==> src/rtl/sprite_mem_loader.sv <==
`default_nettype none
// +----------------------------------------------------------------------+
// | sprite_mem_loader: unpacks 16x16 2bpp sprite packets from a byte     |
// | stream into per-pixel RAM writes. Option: SPRITE_LOADER_CHECKSUM_EN  |
// | Rev 1.0                                                              |
// +----------------------------------------------------------------------+
module sprite_mem_loader #(
  parameter int NUM_SPRITES = 2,
  parameter int TIMEOUT     = 4096
) (
  input  logic       clock,
  input  logic       reset,
  input  logic [7:0] in_data,
  input  logic       in_valid,
  output logic       in_ready,
  output logic [5:0] wr_sel,
  output logic [7:0] wr_addr,
  output logic [1:0] wr_data,
  output logic       wr_en,
  output logic       busy,
  output logic       done,
  output logic       err
);

  typedef enum logic [2:0] {
    S_HDR  = 3'd0,
    S_BYTE = 3'd1,
    S_WR   = 3'd2,
    S_CHK  = 3'd3,
    S_FIN  = 3'd4
  } state_t;

  localparam int                 c_gap_w     = (TIMEOUT > 1) ? $clog2(TIMEOUT) : 1;
  localparam logic [c_gap_w-1:0] c_gap_last  = c_gap_w'((TIMEOUT > 0) ? TIMEOUT - 1 : 0);
  localparam bit                 c_to_en     = (TIMEOUT > 0);
  localparam logic [6:0]         c_num_spr   = 7'(NUM_SPRITES);

  state_t               state_q, state_d;
  logic [7:0]           pc_q, pc_d;
  logic [1:0]           k_q, k_d;
  logic [7:0]           sh_q, sh_d;
  logic [c_gap_w-1:0]   gap_q, gap_d;
  logic [5:0]           wr_sel_q, wr_sel_d;
  logic                 wr_en_q, wr_en_d;
  logic                 busy_q, busy_d;
  logic                 done_q, done_d;
  logic                 err_q, err_d;
  logic                 in_ready_q, in_ready_d;
`ifdef SPRITE_LOADER_CHECKSUM_EN
  logic [7:0]           xor_q, xor_d;
`endif

  logic accept;
  logic idle_timeout;

  always_ff @(posedge clock) begin
    if (reset) begin
      state_q    <= S_HDR;
      pc_q       <= '0;
      k_q        <= '0;
      sh_q       <= '0;
      gap_q      <= '0;
      wr_sel_q   <= '0;
      wr_en_q    <= 1'b0;
      busy_q     <= 1'b0;
      done_q     <= 1'b0;
      err_q      <= 1'b0;
      in_ready_q <= 1'b1;
`ifdef SPRITE_LOADER_CHECKSUM_EN
      xor_q      <= '0;
`endif
    end else begin
      state_q    <= state_d;
      pc_q       <= pc_d;
      k_q        <= k_d;
      sh_q       <= sh_d;
      gap_q      <= gap_d;
      wr_sel_q   <= wr_sel_d;
      wr_en_q    <= wr_en_d;
      busy_q     <= busy_d;
      done_q     <= done_d;
      err_q      <= err_d;
      in_ready_q <= in_ready_d;
`ifdef SPRITE_LOADER_CHECKSUM_EN
      xor_q      <= xor_d;
`endif
    end
  end

  always_comb begin
    state_d      = state_q;
    pc_d         = pc_q;
    k_d          = k_q;
    sh_d         = sh_q;
    gap_d        = gap_q;
    wr_sel_d     = wr_sel_q;
    wr_en_d      = 1'b0;
    done_d       = 1'b0;
    err_d        = 1'b0;
`ifdef SPRITE_LOADER_CHECKSUM_EN
    xor_d        = xor_q;
`endif
    accept       = in_valid && in_ready_q;
    idle_timeout = c_to_en && !accept && (gap_q == c_gap_last);

    case (state_q)
      S_HDR: begin
        if (accept) begin
          if ((in_data[7:6] != 2'b01) || ({1'b0, in_data[5:0]} >= c_num_spr)) begin
            err_d = 1'b1;
          end else begin
            wr_sel_d = in_data[5:0];
            pc_d     = '0;
            gap_d    = '0;
`ifdef SPRITE_LOADER_CHECKSUM_EN
            xor_d    = '0;
`endif
            state_d  = S_BYTE;
          end
        end
      end
      S_BYTE: begin
        if (accept) begin
          // The shift register feeds wr_data directly so the pixel output stays a flop.
          sh_d    = in_data;
          k_d     = '0;
          gap_d   = '0;
          wr_en_d = 1'b1;
`ifdef SPRITE_LOADER_CHECKSUM_EN
          xor_d   = xor_q ^ in_data;
`endif
          state_d = S_WR;
        end else if (idle_timeout) begin
          err_d   = 1'b1;
          state_d = S_HDR;
        end else begin
          gap_d = gap_q + 1'b1;
        end
      end
      S_WR: begin
        pc_d = pc_q + 8'd1;
        sh_d = {2'b00, sh_q[7:2]};
        k_d  = k_q + 2'd1;
        if (k_q != 2'd3) begin
          wr_en_d = 1'b1;
        end else if (pc_q == 8'hFF) begin
`ifdef SPRITE_LOADER_CHECKSUM_EN
          state_d = S_CHK;
`else
          done_d  = 1'b1;
          state_d = S_FIN;
`endif
        end else begin
          state_d = S_BYTE;
        end
      end
`ifdef SPRITE_LOADER_CHECKSUM_EN
      S_CHK: begin
        if (accept) begin
          gap_d = '0;
          if (in_data == xor_q) begin
            done_d  = 1'b1;
            state_d = S_FIN;
          end else begin
            err_d   = 1'b1;
            state_d = S_HDR;
          end
        end else if (idle_timeout) begin
          err_d   = 1'b1;
          state_d = S_HDR;
        end else begin
          gap_d = gap_q + 1'b1;
        end
      end
`endif
      S_FIN: begin
        state_d = S_HDR;
      end
      default: begin
        state_d = S_HDR;
      end
    endcase

    busy_d     = (state_d != S_HDR);
    in_ready_d = (state_d == S_HDR) || (state_d == S_BYTE) || (state_d == S_CHK);
  end

  assign in_ready = in_ready_q;
  assign wr_sel   = wr_sel_q;
  assign wr_addr  = pc_q;
  assign wr_data  = sh_q[1:0];
  assign wr_en    = wr_en_q;
  assign busy     = busy_q;
  assign done     = done_q;
  assign err      = err_q;

endmodule
`default_nettype wire
==> config.mk <==
export PLATFORM = ihp-sg13g2
export DESIGN_NAME = sprite_mem_loader
export DESIGN_NICKNAME = d
export VERILOG_FILES = /design/src/rtl/sprite_mem_loader.sv
export SDC_FILE = /design/constraint.sdc
export NUM_CORES = 1
export LEC_CHECK = 0
export BUFFER_PORTS_ARGS = -buffer_cell sg13g2_buf_2
export CORE_MARGIN = 18
export CORE_UTILIZATION = 61
export CTS_BUF_LIST = sg13g2_buf_16
export DETAILED_ROUTE_END_ITERATION = 7
export PLACE_DENSITY = 0.86
export RECOVER_POWER = 25
export SYNTH_ARGS = -nofsm -noshare
export SYNTH_HDL_FRONTEND = slang
export SYNTH_SLANG_ARGS = --single-unit
==> constraint.sdc <==
create_clock -name clock -period 3.3 [get_ports clock]
set_clock_uncertainty 0.1 [all_clocks]
set_input_delay 0 -clock clock [delete_from_list [all_inputs] [get_ports clock]]
set_output_delay 0 -clock clock [all_outputs]
set_load 0.05 [all_outputs]
==> flow_metrics.py, run 1 <==
metrics = {
    "drt": {
        "avgViaCountPerCell": 5.749,
        "drcViolationCount": 0,
        "wl_per_cell_um": 21.18,
        "drt_iter0_markers": 130,
        "vias": 1926,
        "wirelength_mm": 7.094,
        "dr.pass1.iters": 4,
        "antenna_left": 0,
    },
    "die": {
        "taps": 0,
        "die_area_um2": 13620,
        "start_util_pct": 62.48,
        "ios": 32,
        "die_height_um": 116.7,
        "die_x_um": 116.7,
        "rows": 21,
        "core-area_um2": 6363,
    },
    "global_routing": {
        "track_usage_pct": 7.553,
        "grt_pass1_vias": 1900,
        "antenna_found_initial": 0,
        "overflow": 0,
        "grt_pass1_wl_mm": 11.64,
        "grt_max_degree": 9,
    },
    "layout": {
        "regArea_um2": 2156,
        "drive_gt1_share_pct": 7.761,
        "antenna-diode-count": 0,
        "multiInputGateArea_um2": 1653,
        "nNetsFinal": 344,
        "fillCellCount": 275,
        "areaGrowthSynthToFinish_pct": 27.75,
        "final_util_pct": 79.81,
    },
    "placed_design": {
        "portBuffers": 31,
        "hpwl_mm": 5.181,
        "place_congestion": 0.4856,
    },
    "clocking": {
        "hold_buffers": 9,
        "cts_setup_buffers": 0,
        "clockBufferDepth": 2,
        "cts-buffers-inserted": 9,
        "cts_sinks": 44,
        "htree_levels": 3,
        "cts_resized": 0,
        "root_buffer": "buf_16",
        "tritoncts": "built",
        "clk_latency_ps": 160,
        "path_clk_slew_ps": 20,
    },
    "power_and_ir_drop": {
        "cell_internal_pwr_mw": 1.134,
        "vdd_drop_max_mv": 1.286,
        "power.total_mw": 1.319,
        "switching_power_mw": 0.1850,
        "seq_power_share_pct": 54.8,
        "cellLeakagePower_nw": 110.1,
        "clock_power_share_pct": 42.8,
        "switching_share_pct": 14.02,
        "p_comb_share_pct": 2.4,
        "powerDensity_nw_per_um2": 259.8,
    },
    "worst_setup_path": {
        "cpLargestDelayFamily": "simple AND/OR/NAND/NOR gates",
        "crit_path_start_kind": "primary input",
        "cp_data_arrival_time_ps": 1460,
        "slowest_delay_ps": 360,
        "crit_path_end_kind": "flip-flop",
        "slowest_stage": "dlygate4sd3_1",
        "critPathBufInv": 2,
        "critPathKind": "in2reg",
        "required_ps": 3210,
        "path_cells": "dlygate4sd3_1 -> buf_2 -> or3_1 -> nor4_2 -> a21o_1 -> nand4_1 -> a221oi_1",
        "crit_fanout": 7,
    },
    "sta": {
        "rsz0062_at_grt": "false",
        "fmax_mhz": 644.7,
        "setup_viol": 0,
        "fin_crit_ps": 1551,
        "worst_hold_slack_ps": 166.9,
        "min_period_over_period_pct": 47.01,
        "fin_tns_setup_ps": 0,
        "worst_pin_slew_ps": 498.6,
        "slew_headroom_pct": 80.12,
        "drv_fanout": 0,
        "hold_viol_final": 0,
        "slew_violations": 0,
    },
    "synth": {
        "syn_avg_cell_area_um2": 16.43,
        "synth_seq_cells": 44,
        "ys_top_cells_by_area": "dfrbpq_1 (54%), a21oi_1 (6.4%), o21ai_1 (5.7%)",
        "netlist_area_um2": 3975,
        "synth_most_common_cell": "dfrbpq_1",
        "ys_seq_area_share_pct": 54.22,
        "synth_top_area_share_pct": 54.22,
        "synth_commonest_cells": "dfrbpq_1 (44), nor2_1 (29), a21oi_1 (28)",
        "synthFlopType": "dfrbpq_1",
        "yosysTopAreaCell": "dfrbpq_1",
        "synth.distinct_cells": 27,
        "netlist_instances": 242,
        "yosysWarningCount": 1,
    },
    "min_path": {
        "hold_class": "reg2reg",
    },
    "outcome": {
        "outcome": "completed",
    },
    "job": {
        "cap_violations": 0,
    },
}
[per-stage QoR]
| stage | instances | instance area [um^2] | setup slack (ps) |
|---|---|---|---|
| final | 335 | 5079 | 1749 |
| after global routing | 335 | 5079 | 1674 |
| after CTS | 335 | 5108 | 1763 |
| after detailed placement | 313 | 4531 | 1903 |
| after global placement | 313 | 4531 | 1939 |
| after floorplan | 285 | 4287 | 1923 |
[sequential cells by signal (all words and copies together) (netlist names), 2 cells and up]
| signal | count |
|---|---|
| gap_q | 12 |
| k_q | 2 |
| sh_q | 8 |
| state_q | 3 |
| wr_addr | 8 |
| wr_sel | 6 |
[final timing paths]
check / start / end / slack, ps / cells past startpoint
worst min register to register: wr_sel[1]$_SDFFE_PP0P_ / wr_sel[1]$_SDFFE_PP0P_ / 170 / 1
worst min-delay path: wr_sel[1]$_SDFFE_PP0P_ / wr_sel[1]$_SDFFE_PP0P_ / 170 / 1
worst max-delay path: in_data[5] / gap_q[10]$_SDFFE_PP0P_ / 1750 / 7
worst max register to register: in_ready$_SDFF_PP1_ / gap_q[10]$_SDFFE_PP0P_ / 1860 / 5
[layout by cell type (no fill, tap or decap), types with 10 or more instances in the layout]
cell | netlist | final
and2_1 | 13 | 13
inv_1 | 9 | 13
buf_1 | 12 | 26
nor2_1 | 29 | 29
tiehi | 1 | 44
nand2_1 | 12 | 12
buf_2 | 0 | 15
o21ai_1 | 25 | 25
dfrbpq_1 | 44 | 44
nand3_1 | 10 | 10
a21oi_1 | 28 | 28
nor3_1 | 14 | 14
[cells by family after synthesis]
family | after synthesis | share of synthesized area [%]
AOI/OAI and AO/OA | 61 | 14.79
xor gates and xnor gates | 2 | 0.7303
buffers and inverters | 22 | 4.017
DFF | 44 | 54.22
other | 1 | 0.1826
and+or+nand+nor | 112 | 26.06
[final cells by class]
cell class / instances / area share, %
sequential: 44 / 42.44
multi-input combinational: 175 / 32.55
timing repair buffer: 50 / 9.289
clock buffer: 9 / 8.039
tie: 44 / 6.288
inverter: 9 / 0.9646
clock inverter: 4 / 0.4287
[power groups by stage]
| stage | Sequential (mW) | Clock (mW) | Combinational (mW) |
|---|---|---|---|
| global placement | 0.728 | 0 | 0.0232 |
| CTS | 0.723 | 0.570 | 0.0301 |
| global route | 0.723 | 0.588 | 0.0346 |
| floorplan | 0.730 | 0 | 0.0135 |
| finish | 0.723 | 0.565 | 0.0312 |
| detailed placement | 0.728 | 0 | 0.0234 |
[worst register-to-register path, stage by stage, from the launching register on]
cell and delay, ps:
dfrbpq_1 180, nand2_1 160, nor4_2 210, a21o_1 260, nand4_1 190, a221oi_1 180
[metal layers]
layer	GRT usage [%]	share of wire [%]	vias up	wire, um
Metal1	-	-	1028	-
Metal2	21.59	55	841	3908
Metal3	10.00	40	57	2813
Metal4	0.2446	5.2	0	372
Metal5	0	0	-	0
No activity file was read; power rests on OpenSTA's default activity.
==> run 2, diff against run 1 <==
--- a/config.mk
+++ b/config.mk
@@ -7,10 +7,10 @@
 export LEC_CHECK = 0
 export BUFFER_PORTS_ARGS = -buffer_cell sg13g2_buf_2
 export CORE_MARGIN = 18
-export CORE_UTILIZATION = 61
+export CORE_UTILIZATION = 51
 export CTS_BUF_LIST = sg13g2_buf_16
 export DETAILED_ROUTE_END_ITERATION = 7
-export PLACE_DENSITY = 0.86
+export PLACE_DENSITY = 0.77
 export RECOVER_POWER = 25
 export SYNTH_ARGS = -nofsm -noshare
 export SYNTH_HDL_FRONTEND = slang
==> constraint.sdc (replaced) <==
create_clock -name clock -period 1.32 [get_ports clock]
set_clock_uncertainty 0.1 [all_clocks]
set_input_delay 0 -clock clock [delete_from_list [all_inputs] [get_ports clock]]
set_output_delay 0 -clock clock [all_outputs]
set_load 0.05 [all_outputs]
==> run 2 against run 1 <==
  * Worst setup slack worse by 1700 ps
  * Non-clock buffer count rose by 7
  * Global-route usage fell by 1.1 points
  * Flip-flop and latch count is the same
  * Via count up 1.5%
==> flow_metrics.py, run 2 (same netlist as run 1, synthesis figures left out) <==
metrics = {
    "sta": {
        "drv_fanout": 0,
        "fmax_mhz": 818.8,
        "hold_viol_final": 0,
        "worst_pin_slew_ps": 286.8,
        "slew_headroom_pct": 88.56,
        "fin_crit_ps": 1221,
        "slew_violations": 0,
        "fin_tns_setup_ps": 0,
        "rsz0062_at_grt": "true",
        "min_period_over_period_pct": 92.52,
        "setup_viol": 0,
        "final.setup.worst_slack_ps": 98.69,
    },
    "min_path": {
        "hold_class": "in2reg",
        "worstHoldStart": "in_data[4]",
        "min_path_cells": 5,
        "hold-path-endpoint": "wr_sel[0]$_SDFFE_PP0P_",
    },
    "die": {
        "die_x_um": 124.3,
        "die_height_um": 124.3,
        "taps": 0,
        "ios": 32,
        "rows": 23,
        "core-area_um2": 7637,
        "start_util_pct": 52.06,
        "die_area_um2": 15450,
    },
    "layout": {
        "top_register": "gap_q",
        "nNetsFinal": 351,
        "final_cell_mix": "dfrbpq_1 (44), tiehi (44), buf_1 (30), nor2_1 (29), a21oi_1 (27)",
        "antenna-diode-count": 0,
        "largest_reg_flops": 12,
        "fillCellCount": 382,
        "areaGrowthSynthToFinish_pct": 29.76,
        "drive_gt1_share_pct": 9.064,
    },
    "global_routing": {
        "metal3_usage_pct": 9.835,
        "top_usage_layer": "Metal2",
        "grt_util_metal4_pct": 0,
        "antenna_found_initial": 0,
        "grt_pass1_wl_mm": 11.27,
        "track_usage_pct": 6.434,
        "overflow": 0,
        "metal2_usage_pct": 16.80,
        "grt_max_degree": 9,
        "grt_pass1_vias": 1975,
    },
    "clocking": {
        "clk_latency_ps": 160,
        "htree_levels": 3,
        "tritoncts": "built",
        "cts-buffers-inserted": 9,
        "root_buffer": "buf_16",
        "cts_sinks": 44,
        "clockBufferDepth": 2,
        "cts_setup_buffers": 0,
        "path_clk_slew_ps": 20,
    },
    "placed_design": {
        "portBuffers": 31,
        "pre_cts_slack_ps": 96.75,
        "hpwl_mm": 5.067,
        "place_congestion": 0.5205,
    },
    "drt": {
        "drt_iter0_markers": 119,
        "wl_per_cell_um": 20.24,
        "wirelength_mm": 6.922,
        "drcViolationCount": 0,
        "vias": 1955,
        "dr.pass1.iters": 4,
        "antenna_left": 0,
        "avgViaCountPerCell": 5.716,
    },
    "worst_setup_path": {
        "r2r-start": "in_ready$_SDFF_PP1_",
        "crit_path_start_kind": "flip-flop",
        "reg2reg_slack_ps": 100,
        "cp_data_arrival_time_ps": 1140,
        "reg2reg_depth": 5,
        "worstReg2RegEnd": "gap_q[10]$_SDFFE_PP0P_",
        "critPathKind": "reg2reg",
        "required_ps": 1240,
        "crit_fanout": 6,
        "crit_path_end_kind": "flip-flop",
    },
    "power_and_ir_drop": {
        "vdd_drop_max_mv": 6.323,
        "powerDensity_nw_per_um2": 638.5,
        "cellLeakagePower_nw": 184.7,
    },
    "outcome": {
        "outcome": "completed",
    },
    "job": {
        "cap_violations": 0,
    },
}
-- run 2: cell count changes in the layout (fill, tap and decap cells not counted) --
cell	previous run	this run
a21oi_1	28	27
nand2_2	0	1
buf_2	15	17
a21oi_2	0	1
nand2_1	12	11
buf_8	0	1
buf_1	26	30
-- run 2: cell type report --
class / count / area, um^2 / area share [%]
multi-input cells: 175 / 1662 / 32.22
clock buffers: 9 / 408.2 / 7.914
clock inverters: 4 / 21.77 / 0.4221
inverters: 9 / 48.99 / 0.9497
repair buffers: 57 / 542.5 / 10.52
tie cells: 44 / 319.3 / 6.191
flip-flops and latches: 44 / 2156 / 41.79
-- run 2: what timing repair did --
item / in CTS / in global routing
endpoints found under the hold margin: 10 / 0
hold buffers: 9 / 0
setup endpoints to repair: 0 / 6
resized for setup: 0 / 1
-- run 2: where the power goes --
| group | switching, mW | internal, mW |
|---|---|---|
| registers | 0.000680 | 1.81 |
| logic | 0.0473 | 0.0308 |
| clock network | 0.410 | 0.998 |
| total | 0.458 | 2.84 |
-- run 2: how the worst max path moves through the flow --
| stage | from | end | slack [ps] | cells past startpoint |
|---|---|---|---|---|
| 2_1_floorplan | in_ready$_SDFF_PP1_ | gap_q[11]$_SDFFE_PP0P_ | 0.6 | 6 |
| 3_3_place_gp | in_ready$_SDFF_PP1_ | wr_addr[5]$_SDFFE_PP0P_ | 140 | 5 |
| 3_5_place_dp | in_ready$_SDFF_PP1_ | wr_addr[5]$_SDFFE_PP0P_ | 100 | 5 |
| 4_1_cts | in_ready$_SDFF_PP1_ | wr_addr[1]$_SDFFE_PP0P_ | 80 | 5 |
| 5_1_grt | in_ready$_SDFF_PP1_ | gap_q[7]$_SDFFE_PP0P_ | -9 | 5 |
| 6_report | in_ready$_SDFF_PP1_ | gap_q[10]$_SDFFE_PP0P_ | 100 | 5 |
-- run 2: through the flow --
step | hold WS, ps | area [um^2] | std cells | utilization, % | power (mW)
floorplan | 5.757 | 4291 | 285 | - | 1.858
global placement | 71.17 | 4601 | 320 | 60.25 | 1.880
detailed placement | 84.57 | 4601 | 320 | 60.25 | 1.881
CTS | 115.3 | 5178 | 342 | 67.81 | 3.318
global route | 162.9 | 5158 | 342 | 67.55 | 3.383
finish | 127.7 | 5158 | 342 | 67.55 | 3.294
-- run 2: layer usage --
layer   wire (um)  vias up
Metal1          -     1043
Metal5          0        -
Metal3       3148       34
Metal2       3628      878
Metal4        145        0
-- run 2: worst max-delay path, cell delays in order, from the launching register on --
cell      delay (ps)
dfrbpq_1         180
nand2_2          100
nor4_2           210
a21o_1           190
nand4_1          150
a221oi_1         150
